This design was run with a modified .lib file in place of the original IHP SG13G2 PDK's. Gate delays, capacitances and power were changed (see the excerpt below), so these are not the results of the original IHP SG13G2. The PDK's .lef, .gds and wire RC files are unchanged.

**config.mk**
```make
export PLATFORM = ihp-sg13g2
export DESIGN_NAME = dram_responder
export DESIGN_NICKNAME = d
export VERILOG_FILES = /design/src/rtl/dram_responder_pkg.sv /design/src/rtl/dram_responder_array.sv /design/src/rtl/dram_responder.sv
export SDC_FILE = /design/constraint.sdc
export NUM_CORES = 2
export LEC_CHECK = 0
export BUFFER_PORTS_ARGS = -buffer_cell sg13g2_buf_2
export CORE_ASPECT_RATIO = 0.75
export CORE_MARGIN = 25
export CORE_UTILIZATION = 63
export CTS_BUF_LIST = sg13g2_buf_2 sg13g2_buf_4 sg13g2_buf_8
export DETAILED_ROUTE_END_ITERATION = 8
export GPL_TIMING_DRIVEN = 1
export LIB_FILES = /design/modified/sg13g2_stdcell_typ_1p20V_25C.lib
export PLACE_DENSITY_LB_ADDON = 0.12
export SLEW_MARGIN = 15
export SYNTH_ARGS = -nofsm -noshare
export SYNTH_HDL_FRONTEND = slang
export SYNTH_SLANG_ARGS = --single-unit
```
**constraint.sdc**
```tcl
create_clock -name clock -period 2.83 [get_ports clock]
set_clock_uncertainty 0.2 [all_clocks]
set_input_delay 0.566 -clock clock [delete_from_list [all_inputs] [get_ports clock]]
set_output_delay 0.566 -clock clock [all_outputs]
set_load 0.02 [all_outputs]
```
**src/rtl/dram_responder_pkg.sv**
```systemverilog
// rtl/dram_responder_pkg.sv - shared mode encodings and word width for the DRAM path
package dram_responder_pkg;

  localparam int DATA_W = 16;

  typedef enum logic [3:0] {
    MODE_BCAST = 4'd0,
    MODE_RD1   = 4'd1,
    MODE_RD2   = 4'd2,
    MODE_RD3   = 4'd3,
    MODE_RD4   = 4'd4,
    MODE_WR1   = 4'd5,
    MODE_WR2   = 4'd6,
    MODE_WR3   = 4'd7,
    MODE_WR4   = 4'd8,
    MODE_IDLE  = 4'hF
  } mode_e;

  // Core index 0-3 for core 1-4; broadcast and idle map to 0.
  function automatic logic [1:0] core_of(input logic [3:0] m);
    logic [3:0] d;
    d = 4'd0;
    if (m >= MODE_WR1 && m <= MODE_WR4)
      d = m - MODE_WR1;
    else if (m >= MODE_RD1 && m <= MODE_RD4)
      d = m - MODE_RD1;
    return d[1:0];
  endfunction

endpackage

```
**src/rtl/dram_responder_array.sv**
```systemverilog
// rtl/dram_responder_array.sv - single-port word storage with registered read, block-RAM friendly
module dram_array #(
  parameter int ADDR_W = 8,
  parameter int DATA_W = 16
) (
  input  logic              clock,
  input  logic              wr_en,
  input  logic              rd_en,
  input  logic [ADDR_W-1:0] addr,
  input  logic [DATA_W-1:0] wr_data,
  output logic [DATA_W-1:0] rd_data
);

  logic [DATA_W-1:0] mem [2**ADDR_W];

  // No reset on storage or read register so both map onto block RAM.
  always_ff @(posedge clock) begin
    if (wr_en)
      mem[addr] <= wr_data;
    if (rd_en)
      rd_data <= mem[addr];
  end

endmodule

```
**src/rtl/dram_responder.sv**
```systemverilog
// rtl/dram_responder.sv - memory-side responder: decodes the registered mode and services reads/writes
module dram_responder
  import dram_responder_pkg::*;
#(
  parameter int ADDR_W = 8,
  parameter int DATA_W = dram_responder_pkg::DATA_W
) (
  input  logic              clock,
  input  logic              reset,
  input  logic [3:0]        mode,
  input  logic              end_process2,
  input  logic              end_process3,
  input  logic              end_process4,
  input  logic [15:0]       ar_out,
  input  logic [DATA_W-1:0] bus_out,
  output logic [DATA_W-1:0] dram_out,
  output logic              rd_valid,
  output logic              wr_ack,
  output logic              addr_err,
  output logic [1:0]        last_core,
  output logic [15:0]       rd_count,
  output logic [15:0]       wr_count
);

  logic [3:0]        mode_d;
  logic [2:0]        endp_d;
  logic              is_rd, is_wr, in_range, rd_en, wr_en;
  logic              zero_q;
  logic [DATA_W-1:0] rd_data;

  always_comb begin
    is_rd    = 1'b0;
    is_wr    = 1'b0;
    in_range = ((ar_out >> ADDR_W) == 16'd0);
    case (mode_d)
      MODE_BCAST, MODE_RD1, MODE_RD2, MODE_RD3, MODE_RD4: is_rd = 1'b1;
      MODE_WR1: is_wr = 1'b1;
      MODE_WR2: is_wr = !endp_d[0];
      MODE_WR3: is_wr = !endp_d[1];
      MODE_WR4: is_wr = !endp_d[2];
      default: ;
    endcase
    // Reset flushes whatever access is sitting in the mode_d stage.
    rd_en = is_rd && in_range && !reset;
    wr_en = is_wr && in_range && !reset;
  end

  dram_array #(
    .ADDR_W(ADDR_W),
    .DATA_W(DATA_W)
  ) u_array (
    .clock   (clock),
    .wr_en   (wr_en),
    .rd_en   (rd_en),
    .addr    (ar_out[ADDR_W-1:0]),
    .wr_data (bus_out),
    .rd_data (rd_data)
  );

  always_ff @(posedge clock) begin
    if (reset) begin
      mode_d    <= MODE_IDLE;
      endp_d    <= 3'b000;
      zero_q    <= 1'b1;
      rd_valid  <= 1'b0;
      wr_ack    <= 1'b0;
      addr_err  <= 1'b0;
      last_core <= 2'd0;
      rd_count  <= 16'd0;
      wr_count  <= 16'd0;
    end else begin
      mode_d   <= mode;
      endp_d   <= {end_process4, end_process3, end_process2};
      rd_valid <= is_rd;
      wr_ack   <= wr_en;
      addr_err <= (is_rd || is_wr) && !in_range;
      if (is_rd)
        zero_q <= !in_range;
      if (rd_en)
        rd_count <= rd_count + 16'd1;
      if (wr_en)
        wr_count <= wr_count + 16'd1;
      if (rd_en || wr_en)
        last_core <= core_of(mode_d);
    end
  end

  // The read register lives in the array; out-of-range reads and reset mask it to zero.
  assign dram_out = zero_q ? '0 : rd_data;

endmodule

```
**ihp-sg13g2_excerpts/config.mk**
```make
# Some lines of ihp-sg13g2/config.mk
# The design's config.mk overrides what is set with ?=.
export DONT_USE_CELLS += \
sg13g2_lgcp_1 \
sg13g2_sighold \
sg13g2_slgcp_1 \
sg13g2_dfrbp_2
export IO_PLACER_V ?= Metal2
export IO_PLACER_H ?= Metal3
export MIN_ROUTING_LAYER    ?= Metal2
export MAX_ROUTING_LAYER    ?= Metal5
```
**ihp-sg13g2_excerpts/tech.lef**
```lef
# Some lines of ihp-sg13g2/lef/sg13g2_tech.lef
LAYER Metal2
  TYPE ROUTING ;
  DIRECTION VERTICAL ;
  PITCH 0.48 ;
  WIDTH 0.20 ;
END Metal2
LAYER Metal3
  TYPE ROUTING ;
  DIRECTION HORIZONTAL ;
  PITCH 0.42 ;
  WIDTH 0.20 ;
END Metal3
LAYER Metal4
  TYPE ROUTING ;
  DIRECTION VERTICAL ;
  PITCH 0.48 ;
  WIDTH 0.20 ;
END Metal4
LAYER Metal5
  TYPE ROUTING ;
  DIRECTION HORIZONTAL ;
  PITCH 0.42 ;
  WIDTH 0.20 ;
END Metal5
# Some lines of ihp-sg13g2/lef/sg13g2_stdcell.lef
SITE CoreSite
  CLASS CORE ;
  SIZE 0.48 BY 3.78 ;
END CoreSite
```
**ihp-sg13g2_excerpts/setRC.tcl**
```tcl
# Some lines of ihp-sg13g2/setRC.tcl
# kohm/um and pF/um, for estimates until the routed wires are extracted.
set_layer_rc -layer Metal2 -resistance 2.53519E-03 -capacitance 1.69121E-04
set_layer_rc -layer Metal3 -resistance 1.54329E-03 -capacitance 1.82832E-04
set_layer_rc -layer Metal4 -resistance 6.31424E-04 -capacitance 1.66454E-04
set_layer_rc -layer Metal5 -resistance 6.84051E-04 -capacitance 8.57431E-05
set_wire_rc -signal -resistance 2.07259E-03 -capacitance 1.73072E-04
set_wire_rc -clock -resistance 2.48603E-03 -capacitance 1.44812E-04
```
**ihp-sg13g2_excerpts/modified/cells.lib**
```liberty
/* modified .lib: these are not the original PDK's values */
/* An excerpt, not the whole library; the values are the modified ones that the flow read. Cells:
   for some kinds of gate, the type with the most total area after synthesis. Some cells of the
   worst setup path after synthesis are included. Delay tables are given for some arcs of that path,
   cut to the rows and columns near its slews and loads. Where several tables fit an arc's edges,
   the slowest sets its delay; tables that set no delay on this path are left out. Further tables
   are examples, with their first few index points only. Everything else is left out. */
/* /design/modified/sg13g2_stdcell_typ_1p20V_25C.lib (modified) */
library (sg13g2_stdcell_typ_1p20V_25C) {
  delay_model : table_lookup;
  capacitive_load_unit (1,pf);
  leakage_power_unit : "1pW";
  time_unit : "1ns";
  voltage_unit : "1V";
  nom_voltage : 1.2;
  power_lut_template (POWER_7x7ds1) {
    variable_1 : input_transition_time;
    variable_2 : total_output_net_capacitance;
  }
  lu_table_template (TIMING_DELAY_7x7ds1) {
    variable_1 : input_net_transition;
    variable_2 : total_output_net_capacitance;
  }
  power_lut_template (passive_POWER_7x1ds1) {
    variable_1 : input_transition_time;
  }
  cell (sg13g2_a22oi_1) {
    area : 10.8486;
    cell_leakage_power : 165.249;
    pin (Y) {
      direction : "output";
      function : "!((A1*A2)+(B1*B2))";
      timing () {
        related_pin : "B1";
        timing_sense : negative_unate;
        timing_type : combinational;
        when : "(A1 * !A2)";
        cell_fall (TIMING_DELAY_7x7ds1) {
          index_1 ("0.0186, 0.0966, 0.174, 0.3294");
          index_2 ("0.001, 0.0234, 0.039");
          values ( \
            "0.0396824, 0.133848, 0.198406", \
            "0.0657246, 0.171473, 0.236783", \
            "0.0815571, 0.20337, 0.271728", \
            "0.102973, 0.255636, 0.332417" \
          );
        }
      }
    }
    pin (A1) {
      direction : "input";
      capacitance : 0.00304154;
    }
    pin (A2) {
      direction : "input";
      capacitance : 0.00303378;
    }
    pin (B1) {
      direction : "input";
      capacitance : 0.00297711;
    }
    pin (B2) {
      direction : "input";
      capacitance : 0.00295508;
    }
  }
  cell (sg13g2_and4_1) {
    area : 14.5152;
    cell_leakage_power : 127.604;
    pin (X) {
      direction : "output";
      function : "(A*B*C*D)";
      timing () {
        related_pin : "A";
        timing_sense : positive_unate;
        timing_type : combinational;
        cell_rise (TIMING_DELAY_7x7ds1) {
          index_1 ("0.0186, 0.0966, 0.174");
          index_2 ("0.001, 0.0234, 0.039");
          values ( \
            "0.137677, 0.237946, 0.293084", \
            "0.174071, 0.27517, 0.330209", \
            "0.203794, 0.306003, 0.361409" \
          );
        }
      }
    }
    pin (A) {
      direction : "input";
      capacitance : 0.00199061;
    }
    pin (B) {
      direction : "input";
      capacitance : 0.00209646;
    }
    pin (C) {
      direction : "input";
      capacitance : 0.0020926;
    }
    pin (D) {
      direction : "input";
      capacitance : 0.00209929;
    }
  }
  cell (sg13g2_buf_2) {
    area : 9.072;
    pin (X) {
      direction : "output";
      function : "A";
      timing () {
        related_pin : "A";
        timing_sense : positive_unate;
        timing_type : combinational;
        cell_rise (TIMING_DELAY_7x7ds1) {
          index_1 ("0.0186, 0.0966, 0.174");
          index_2 ("0.0468, 0.078, 0.1296");
          values ( \
            "0.123678, 0.166568, 0.23708", \
            "0.161429, 0.204271, 0.274734", \
            "0.18662, 0.229529, 0.300079" \
          );
        }
      }
    }
    pin (A) {
      direction : "input";
      capacitance : 0.0024883;
    }
  }
  cell (sg13g2_buf_4) {
    area : 14.5152;
    pin (X) {
      direction : "output";
      function : "A";
      timing () {
        related_pin : "A";
        timing_sense : positive_unate;
        timing_type : combinational;
        cell_rise (TIMING_DELAY_7x7ds1) {
          index_1 ("0.0186, 0.0966");
          index_2 ("0.001, 0.0936");
          values ( \
            "0.0694454, 0.143543", \
            "0.110311, 0.185567" \
          );
        }
      }
    }
    pin (A) {
      direction : "input";
      capacitance : 0.00351704;
    }
  }
  cell (sg13g2_buf_8) {
    area : 23.5872;
    cell_leakage_power : 664.982;
    pin (X) {
      direction : "output";
      function : "A";
      internal_power () {
        related_pin : "A";
        rise_power (POWER_7x7ds1) {
          index_1 ("0.0186, 0.0966");
          index_2 ("0.001, 0.1872, 0.312");
          values ( \
            "0.0524065, 0.0584002, 0.0587034", \
            "0.0513742, 0.0555216, 0.0569556" \
          );
        }
      }
    }
    pin (A) {
      direction : "input";
      capacitance : 0.00813749;
    }
  }
  cell (sg13g2_dfrbpq_1) {
    area : 48.9888;
    cell_leakage_power : 530.937;
    pin (Q) {
      direction : "output";
      function : "IQ";
      timing () {
        related_pin : "CLK";
        timing_sense : non_unate;
        timing_type : rising_edge;
        cell_rise (TIMING_DELAY_7x7ds1) {
          index_1 ("0.0186, 0.0966, 0.174");
          index_2 ("0.001, 0.0234");
          values ( \
            "0.128176, 0.181676", \
            "0.158984, 0.212956", \
            "0.180033, 0.233905" \
          );
        }
      }
    }
    pin (CLK) {
      direction : "input";
      capacitance : 0.00232653;
      internal_power () {
        rise_power (passive_POWER_7x1ds1) {
          index_1 ("0.0186, 0.0966, 0.174");
          values ( \
            "0.0146922, 0.0141785, 0.0142136" \
          );
        }
      }
    }
    pin (D) {
      direction : "input";
      capacitance : 0.00119248;
    }
    pin (RESET_B) {
      direction : "input";
      capacitance : 0.00427279;
    }
    ff (IQ,IQN) {
      clear : "RESET_B'";
      clocked_on : "CLK";
      next_state : "D";
    }
  }
  cell (sg13g2_inv_1) {
    area : 5.4432;
    cell_leakage_power : 57.3329;
    pin (Y) {
      direction : "output";
      function : "!(A)";
      timing () {
        related_pin : "A";
        timing_sense : negative_unate;
        timing_type : combinational;
        cell_rise (TIMING_DELAY_7x7ds1) {
          index_1 ("0.0186, 0.0966, 0.174");
          index_2 ("0.001, 0.0234, 0.039");
          values ( \
            "0.0220042, 0.0908397, 0.137107", \
            "0.0426217, 0.136296, 0.184406", \
            "0.0529215, 0.172302, 0.226024" \
          );
        }
      }
    }
    pin (A) {
      direction : "input";
      capacitance : 0.00278143;
    }
  }
  cell (sg13g2_mux2_1) {
    area : 18.144;
    cell_leakage_power : 162.584;
    pin (X) {
      direction : "output";
      function : "(!S*A0)+(S*A1)";
      internal_power () {
        related_pin : "S";
        rise_power (POWER_7x7ds1) {
          index_1 ("0.0186, 0.0966, 0.174");
          index_2 ("0.001, 0.0234, 0.039");
          values ( \
            "0.0149767, 0.0156047, 0.01565", \
            "0.014826, 0.0154221, 0.0155185", \
            "0.0147745, 0.0152538, 0.0153554" \
          );
        }
      }
    }
    pin (A0) {
      direction : "input";
      capacitance : 0.00275274;
    }
    pin (A1) {
      direction : "input";
      capacitance : 0.00285576;
    }
    pin (S) {
      direction : "input";
      capacitance : 0.00499981;
    }
  }
  cell (sg13g2_mux4_1) {
    area : 38.1024;
    pin (X) {
      direction : "output";
      function : "(A0*(!S0*!S1))+(A1*(S0*!S1))+(A2*(!S0*S1))+(A3*(S0*S1))";
      timing () {
        related_pin : "S0";
        timing_sense : negative_unate;
        timing_type : combinational;
        when : "(A2 * !A3 * S1)";
        cell_fall (TIMING_DELAY_7x7ds1) {
          index_1 ("0.0966, 0.174, 0.3294");
          index_2 ("0.001, 0.0234");
          values ( \
            "0.304756, 0.4098", \
            "0.337591, 0.44252", \
            "0.385902, 0.490584" \
          );
        }
      }
    }
    pin (A0) {
      direction : "input";
      capacitance : 0.00275458;
    }
    pin (A1) {
      direction : "input";
      capacitance : 0.00273214;
    }
    pin (A2) {
      direction : "input";
      capacitance : 0.00275324;
    }
    pin (A3) {
      direction : "input";
      capacitance : 0.00281438;
    }
    pin (S0) {
      direction : "input";
      capacitance : 0.00816629;
    }
    pin (S1) {
      direction : "input";
      capacitance : 0.00496787;
    }
  }
  cell (sg13g2_nand2_1) {
    area : 7.2576;
    cell_leakage_power : 117.806;
    pin (Y) {
      direction : "output";
      function : "!(A*B)";
    }
    pin (A) {
      direction : "input";
      capacitance : 0.0024819;
    }
    pin (B) {
      direction : "input";
      capacitance : 0.00256118;
    }
  }
  cell (sg13g2_nand4_1) {
    area : 10.8864;
    pin (Y) {
      direction : "output";
      function : "!(A*B*C*D)";
      timing () {
        related_pin : "D";
        timing_sense : negative_unate;
        timing_type : combinational;
        cell_fall (TIMING_DELAY_7x7ds1) {
          index_1 ("0.0186, 0.0966");
          index_2 ("0.001, 0.0234");
          values ( \
            "0.0945702, 0.297415", \
            "0.124025, 0.330583" \
          );
        }
      }
    }
    pin (A) {
      direction : "input";
      capacitance : 0.00246909;
    }
    pin (B) {
      direction : "input";
      capacitance : 0.00258889;
    }
    pin (C) {
      direction : "input";
      capacitance : 0.002605;
    }
    pin (D) {
      direction : "input";
      capacitance : 0.00257943;
    }
  }
  cell (sg13g2_nor2_2) {
    area : 10.8864;
    cell_leakage_power : 150.934;
    pin (Y) {
      direction : "output";
      function : "!(A+B)";
    }
    pin (A) {
      direction : "input";
      capacitance : 0.00615152;
    }
    pin (B) {
      direction : "input";
      capacitance : 0.00594058;
    }
  }
  cell (sg13g2_nor4_1) {
    area : 10.8864;
    pin (Y) {
      direction : "output";
      function : "!(A+B+C+D)";
      timing () {
        related_pin : "B";
        timing_sense : negative_unate;
        timing_type : combinational;
        cell_rise (TIMING_DELAY_7x7ds1) {
          index_1 ("0.0186, 0.0966");
          index_2 ("0.001, 0.0234");
          values ( \
            "0.103205, 0.351369", \
            "0.126513, 0.37582" \
          );
        }
      }
    }
    pin (A) {
      direction : "input";
      capacitance : 0.00316595;
    }
    pin (B) {
      direction : "input";
      capacitance : 0.00318318;
    }
    pin (C) {
      direction : "input";
      capacitance : 0.00315067;
    }
    pin (D) {
      direction : "input";
      capacitance : 0.00300255;
    }
  }
  cell (sg13g2_o21ai_1) {
    area : 9.072;
    cell_leakage_power : 97.5128;
    pin (Y) {
      direction : "output";
      function : "!((A1+A2)*B1)";
      timing () {
        related_pin : "A1";
        timing_sense : negative_unate;
        timing_type : combinational;
        cell_rise (TIMING_DELAY_7x7ds1) {
          index_1 ("0.0186, 0.0966");
          index_2 ("0.001, 0.0234");
          values ( \
            "0.0675099, 0.225863", \
            "0.0963018, 0.258592" \
          );
        }
      }
    }
    pin (A1) {
      direction : "input";
      capacitance : 0.00296696;
    }
    pin (A2) {
      direction : "input";
      capacitance : 0.00293973;
    }
    pin (B1) {
      direction : "input";
      capacitance : 0.00282447;
    }
  }
  cell (sg13g2_or2_1) {
    area : 9.072;
    cell_leakage_power : 128.682;
    pin (X) {
      direction : "output";
      function : "(A+B)";
    }
    pin (A) {
      direction : "input";
      capacitance : 0.00246875;
    }
    pin (B) {
      direction : "input";
      capacitance : 0.00229712;
    }
  }
  cell (sg13g2_or4_1) {
    area : 14.5152;
    pin (X) {
      direction : "output";
      function : "(A+B+C+D)";
      timing () {
        related_pin : "A";
        timing_sense : positive_unate;
        timing_type : combinational;
        cell_fall (TIMING_DELAY_7x7ds1) {
          index_1 ("0.0186, 0.0966, 0.174");
          index_2 ("0.001, 0.0234");
          values ( \
            "0.139744, 0.204969", \
            "0.159383, 0.224592", \
            "0.173549, 0.239228" \
          );
        }
      }
    }
    pin (A) {
      direction : "input";
      capacitance : 0.00258785;
    }
    pin (B) {
      direction : "input";
      capacitance : 0.00249715;
    }
    pin (C) {
      direction : "input";
      capacitance : 0.00246439;
    }
    pin (D) {
      direction : "input";
      capacitance : 0.00238229;
    }
  }
  cell (sg13g2_tiehi) {
    area : 7.2576;
    cell_leakage_power : 42.3883;
    pin (L_HI) {
      direction : "output";
      function : "1";
    }
  }
  cell (sg13g2_xnor2_1) {
    area : 14.5152;
    cell_leakage_power : 192.819;
    pin (Y) {
      direction : "output";
      function : "!(A^B)";
      timing () {
        related_pin : "A";
        timing_sense : non_unate;
        timing_type : combinational;
        cell_rise (TIMING_DELAY_7x7ds1) {
          index_1 ("0.0186, 0.0966");
          index_2 ("0.001, 0.0234");
          values ( \
            "0.070171, 0.240475", \
            "0.1057, 0.281972" \
          );
        }
      }
    }
    pin (A) {
      direction : "input";
      capacitance : 0.00494718;
    }
    pin (B) {
      direction : "input";
      capacitance : 0.00447771;
    }
  }
}
```
(results with the modified .lib)
**After elaboration in Yosys (flattened, before gate mapping)**

Memories as Yosys holds them, arrays and structs flattened. A register that Yosys moved wholly into a read port is not among the register bits.
Index checks and enable logic that the tools add are counted.

- Bits of input ports: 41
- Register bits: 45
- Word-level logic and storage cells: 50
- RAM bits: 4096
- Bits in latches: 0
- Output and inout port bits: 53
- Memories kept: 1
- ROM bits: 0

- Reduce and logical (&&, ||, !) cells: 17
- $lt $le $gt $ge: 4
- Add/sub/neg operators: 4
- Bitwise logic cells: 0
- Multiplexer cells: 7
- Multipliers: 0
- Shift-type cells: 0
- Divide/modulo/power cells: 0
- Equal/unequal tests: 8

Memory list:

| name | depth | width | read ports | clocked after Yosys merged registers in | wr ports | line | source |
|---|---|---|---|---|---|---|---|
| u_array.mem | 256 | 16 | 1 | 1 | 1 | dram_responder_array.sv:14 | `logic [DATA_W-1:0] mem [2**ADDR_W];` |

Operators by type and width:

| operator | number |
|---|---|
| adder 16 x 1 -> 16 bit, second input constant | 2 |
| == test 4 x 3 -> 1 bit, second input constant | 4 |
| logical NOT 16 bit | 1 |
| two-way mux 16 bit | 1 |
| == test 4 x 2 -> 1 bit, second input constant | 2 |
| logical AND 1 bit | 7 |
| logical NOT 1 bit | 5 |
| OR reduction 5 bit | 1 |
| == test 4 x 1 -> 1 bit, second input constant | 1 |
| == test 4 bit, second input constant | 1 |
| >= comparator 4 x 1 -> 1 bit, second input constant | 1 |
| >= comparator 4 x 3 -> 1 bit, second input constant | 1 |
| less-or-equal comparator 4 x 3 -> 1 bit, second input constant | 1 |
| less-or-equal comparator 4 bit, second input constant | 1 |
| logical NOT 4 bit | 1 |
| two-way mux 2 bit | 2 |
| one-hot mux 1 bit (4 select lines) | 1 |
| subtractor 2 x 1 -> 2 bit, second input constant | 2 |
| two-way mux 1 bit | 3 |
| logical OR 1 bit | 2 |

**Logic depth before layout (Yosys ltp)**

- Word-level depth: 6
- Mapped depth: 15
- Mapped depth without buffers: 7

**Hierarchy**

From an unflattened synthesis, not the netlist that was laid out.

- Cells, all modules: 12394
- Area total of the unflattened synthesis: 357701.7 sq um

By module, submodules not included:

| module | sequential area each (sq um) | times used | cells an instance | area each (sq um) |
|---|---|---|---|---|
| dram_array | 201441.9 | 1 | 12136 | 353421.6 |
| dram_responder | 2204.5 | 1 | 258 | 4280.1 |

**Worst setup path after synthesis**

No wires, ideal clock.

- Path kind: input -> register
- Start point: input port ar_out[0]
- End point: register u_array.rd_data[6] (read register of u_array.mem)
- Library setup time: 105 ps
- Arrival: 2045 ps
- Slack: 480 ps
- Path buffers: 4
- Cell stages on the path: 10
- Data required time: 2525 ps
- Cells stage by stage: buf_4 > buf_4 > buf_2 > buf_2 > mux4_1 > a22oi_1 > nand4_1 > or4_1 > nor4_1 > a22oi_1

RTL lines:

| item | line | source |
|---|---|---|
| from (decl) | dram_responder.sv:14 | `input logic [15:0] ar_out,` |
| to (decl) | dram_responder_array.sv:11 | `output logic [DATA_W-1:0] rd_data` |

**Cells and area after synthesis, for the excerpt's cell types**

Instances and area:

| cell type | number | area (sq um) |
|---|---|---|
| dfrbpq_1 | 4157 | 203646.4 |
| mux2_1 | 4255 | 77202.7 |
| mux4_1 | 1020 | 38864.4 |
| buf_8 | 415 | 9788.7 |
| buf_4 | 301 | 4369.1 |
| a22oi_1 | 356 | 3862.1 |
| nor2_2 | 165 | 1796.3 |
| buf_2 | 186 | 1687.4 |
| nand2_1 | 144 | 1045.1 |
| nand4_1 | 87 | 947.1 |
| nor4_1 | 34 | 370.1 |
| and4_1 | 23 | 333.8 |
| xnor2_1 | 18 | 261.3 |
| o21ai_1 | 16 | 145.2 |
| inv_1 | 25 | 136.1 |
| or2_1 | 10 | 90.7 |
| or4_1 | 3 | 43.5 |
| tiehi | 1 | 7.3 |
| other types (20) | 1150 | 11291.0 |
| total | 12366 | 355888.4 |

**Slew, load and delay along the worst setup path after synthesis**

No wires, ideal clock.

- Path kind: input -> register
- Arrival at the input port: 0.5660 ns

Arcs:

| cell type | pins | edge in and out | input transition (ns) | load (pF) | arc delay (ns) |
|---|---|---|---|---|---|
| buf_4 | A to X | rise to rise | 0.0000 | 0.0202 | 0.0750 |
| buf_4 | A to X | rise to rise | 0.0360 | 0.0306 | 0.1023 |
| buf_2 | A to X | rise to rise | 0.0468 | 0.0525 | 0.1451 |
| buf_2 | A to X | rise to rise | 0.1134 | 0.0973 | 0.2361 |
| mux4_1 | S0 to X | rise to fall | 0.2022 | 0.0029 | 0.3552 |
| a22oi_1 | B2 to Y | fall to rise | 0.0529 | 0.0027 | 0.0720 |
| nand4_1 | D to Y | rise to fall | 0.0744 | 0.0026 | 0.1301 |
| or4_1 | A to X | fall to fall | 0.0841 | 0.0032 | 0.1626 |
| nor4_1 | B to Y | fall to rise | 0.0321 | 0.0031 | 0.1306 |
| a22oi_1 | B1 to Y | rise to fall | 0.1132 | 0.0012 | 0.0701 |

- Arrival: 2.0453 ns
- Data required time: 2.5253 ns
- Slack: 0.4800 ns

(results with the modified .lib)
==> results.py <==
metrics = {
    "clocking": {
        "cts_max_level": 7,
        "cts_tree": "built",
        "cts.reportedPaths.clkPinSlew_ns": 0.03,
        "cts_buffer_depth": 4,
        "numCtsBuffers": 657,
        "cts_num_sinks": 4157,
        "cts_setup_buffers": 0,
        "clkLatencyLatePin_ns": 0.59,
        "cts_root_buffer": "buf_8",
    },
    "route": {
        "drt_iter0_markers": 8908,
        "antenna_left": 0,
        "drtPass1Iterations": 5,
        "wl_um": 909000,
        "via_count": 125000,
        "drcViolationCount": 0,
        "wire_per_inst_um": 47.2,
        "viasPerCell": 6.48,
    },
    "pwr": {
        "internal_power_mw": 138,
        "power_frac_clock": 0.278,
        "seq_power_share": 0.683,
        "p_sw_mw": 17.2,
        "p_leak_nw": 9480,
        "comb_power_share": 0.039,
        "max-vdd-ir-drop_v": 0.00836,
        "p_per_area_nw_per_um2": 361,
        "switching_share": 0.111,
    },
    "logic_synthesis": {
        "netlist_instances": 12400,
        "yosys.area_share.simple": 0.0252,
        "synth.area.mux_share": 0.326,
        "synth_xor_area_frac": 0.00139,
        "synth_area_um2": 356000,
        "synth_sequential_area_ratio": 0.572,
        "avgSynthCellArea_um2": 28.8,
        "synth_comb_area_leader": "multiplexers",
        "ys_types": 38,
        "ys_seq_elements": 4157,
        "yosysWarnings": 1,
        "synth_compound_area_frac": 0.0128,
    },
    "sta": {
        "setup_viol": 2,
        "fin_tns_setup_ns": -0.0355,
        "fin_ws_ns": -0.0353,
        "slew_headroom": 0.725,
        "slew_violations": 0,
        "hold_viol": 0,
        "fmax_ghz": 0.349,
        "drv_fanout": 10,
        "fin_crit_sh": 1.01,
        "period_minus_slack_ns": 2.87,
        "worst_pin_slew_ns": 0.690,
        "rsz0062_at_grt": "no",
    },
    "place": {
        "hpwl_um": 729000,
        "gp_congestion": 0.620,
        "dp_slack_ns": -1.00,
        "place.port_buffers": 93,
    },
    "setup_path": {
        "reg2reg_to": "u_array.mem[46][14]",
        "crit_type": "in -> reg",
        "arrival_ns": 3.14,
        "r2r_start": "mode_d[0]",
        "path_max_fanout": 8,
        "crit_family": "buffers and inverters",
        "worst-path-buf-inv": 9,
        "crit_path_start_kind": "input port",
        "cp_common_cell": "buf_8",
        "worstSetupStartpoint": "ar_out[1]",
        "worst-path-stages": 15,
        "cpPeakStageDelay_ns": 0.44,
        "reg2reg_depth": 8,
        "worstPathRequired_ns": 3.11,
        "worstSetupEndpoint": "u_array.rd_data[15]",
        "cpMaxStageDelayCell": "nand4_1",
        "path_cells": "buf_2 -> buf_8 -> buf_8 -> buf_8 -> buf_1 -> buf_8 -> nor4_1 -> buf_2 -> nand2_1 -> nand4_1 -> buf_8 -> nor3_2 -> buf_2 -> and4_1 -> a22oi_1",
        "end_kind": "flip-flop",
        "rrSetupSlack_ns": 0.22,
    },
    "die": {
        "core_um2": 561000,
        "die_h_um": 701,
        "io_pins": 94,
        "dieArea_um2": 643000,
        "start_util": 0.635,
        "placementRows": 171,
        "die_x_um": 918,
        "tap_cells": 0,
    },
    "worst_hold_path": {
        "holdCritPathClass": "reg -> reg",
    },
    "final_layout": {
        "fillCellCount": 20100,
        "fin_nets": 19200,
        "fin_util": 0.764,
        "drive_gt1_frac": 0.166,
        "final_cell_mix": "4,255 x mux2_1, 4,157 x dfrbpq_1, 4,157 x tiehi",
        "final_common_cell": "mux2_1",
        "area_delta_synth_final_pct": 20.4,
    },
    "global_route": {
        "grt_pass1_vias": 132000,
        "grt_antenna_before_repair": 30,
        "groute.usage.overall": 0.175,
        "grt_pass1_wl_um": 1250000,
        "grt_max_degree": 17,
        "grt-ovfl-total": 0,
    },
    "job": {
        "drv_cap": 0,
    },
    "run_status": {
        "violations": "max-fanout violations, negative setup slack",
        "outcome": "finished with violations",
    },
}
[repair_timing]
item | 4_1_cts | 5_1_grt
pin swaps | 2 | 2
endpoints found under the hold margin | 15 | 0
setup endpoints to repair | 4 | 4
hold buffers | 13 | 0
gates resized for setup | 4 | 4
[area by class of cell]
type | count | area, um^2 | area share
Clock buffer | 778 | 18300 | 0.0428
Multi-Input combinational cell | 6681 | 130000 | 0.304
Clock inverter | 1 | 7.26 | 0.0000169
Tie cell | 4157 | 30200 | 0.0704
Timing Repair Buffer | 3430 | 45800 | 0.107
Sequential cell | 4157 | 204000 | 0.475
Antenna cell | 31 | 169 | 0.000394
Inverter | 26 | 143 | 0.000335
[cells in the mapped netlist, drive strengths merged]
| cell | number | area, um^2 |
|---|---|---|
| a21o | 4 | 50.8 |
| o21ai | 16 | 145 |
| and3 | 9 | 114 |
| nand3b | 1 | 12.7 |
| inv | 26 | 143 |
| nand2b | 76 | 804 |
| or2 | 10 | 90.7 |
| dfrbpq | 4157 | 204000 |
| xor2 | 16 | 232 |
| a221oi | 5 | 72.6 |
| a21oi | 48 | 435 |
| nor2b | 27 | 245 |
| mux2 | 4255 | 77200 |
| nor3 | 73 | 757 |
| nand4 | 87 | 947 |
| a22oi | 356 | 3860 |
| tiehi | 1 | 7.26 |
| nand3 | 108 | 980 |
| and4 | 23 | 334 |
| nor2 | 318 | 2910 |
| nor4 | 38 | 457 |
| xnor2 | 18 | 261 |
| nand2 | 148 | 1090 |
| or4 | 3 | 43.5 |
| buf | 1501 | 22000 |
| mux4 | 1020 | 38900 |
| and2 | 22 | 201 |
[logic make-up after synthesis]
family,count (synthesis)
xor+xnor,34
mux,5275
buf+inv,1527
flops,4157
compound gates,429
other cells,1
simple gates,943
[sequential cells by signal, summed over array words and instances (netlist names)]
signal / cells
addr_err: 1
wr_ack: 1
mode_d: 4
rd_valid: 1
u_array.mem: 4096
zero_q: 1
wr_count: 16
u_array.rd_data: 16
endp_d: 3
rd_count: 16
last_core: 2
[how the worst min path moves through the flow]
stage	startpoint	end	slack [ns]	cells past startpoint
final	u_array.rd_data[0]	u_array.rd_data[0]	0.07	2
after floorplan	u_array.rd_data[5]	u_array.rd_data[5]	0.04	2
after global routing	ar_out[9]	wr_count[3]	0.04	6
after CTS	ar_out[12]	last_core[1]	0.03	6
after detailed placement	last_core[1]	last_core[1]	0.07	2
after global placement	last_core[0]	last_core[0]	0.06	2
[worst min-delay path, delay by kind of cell, from the launching register on]
| family | cells | cell delay (ns) |
|---|---|---|
| DFF | 1 | 0.14 |
| AOI/OAI and AO/OA | 1 | 0.06 |
| buffers and inverters | 1 | 0.05 |
[through the flow]
stage                     cells  hold slack [ns]  instance area (um^2)  power (mW)
after CTS                 19200           0.0256                428000         154
final                     19300           0.0737                428000         155
after detailed placement  18400           0.0663                410000         113
after floorplan           16500           0.0368                386000         111
after global placement    18400           0.0589                410000         112
after global routing      19200           0.0376                428000         157
[power groups by stage]
stage	registers [mW]	clock network (mW)	logic (mW)
after floorplan	107	0	4.18
after global placement	107	0	5.71
after detailed placement	107	0	5.79
after CTS	106	42.6	5.81
after global routing	106	44.7	6.28
final	106	43.1	6.05
[routing by layer]
layer / GRT usage / up-vias / wire length (um)
Metal3: 0.311 / 4202 / 439000
Metal2: 0.366 / 60600 / 408000
Metal5: 0.0108 / - / 17600
Metal4: 0.0152 / 420 / 44900
Metal1: - / 59600 / -
(Power assumes the default switching activity.)
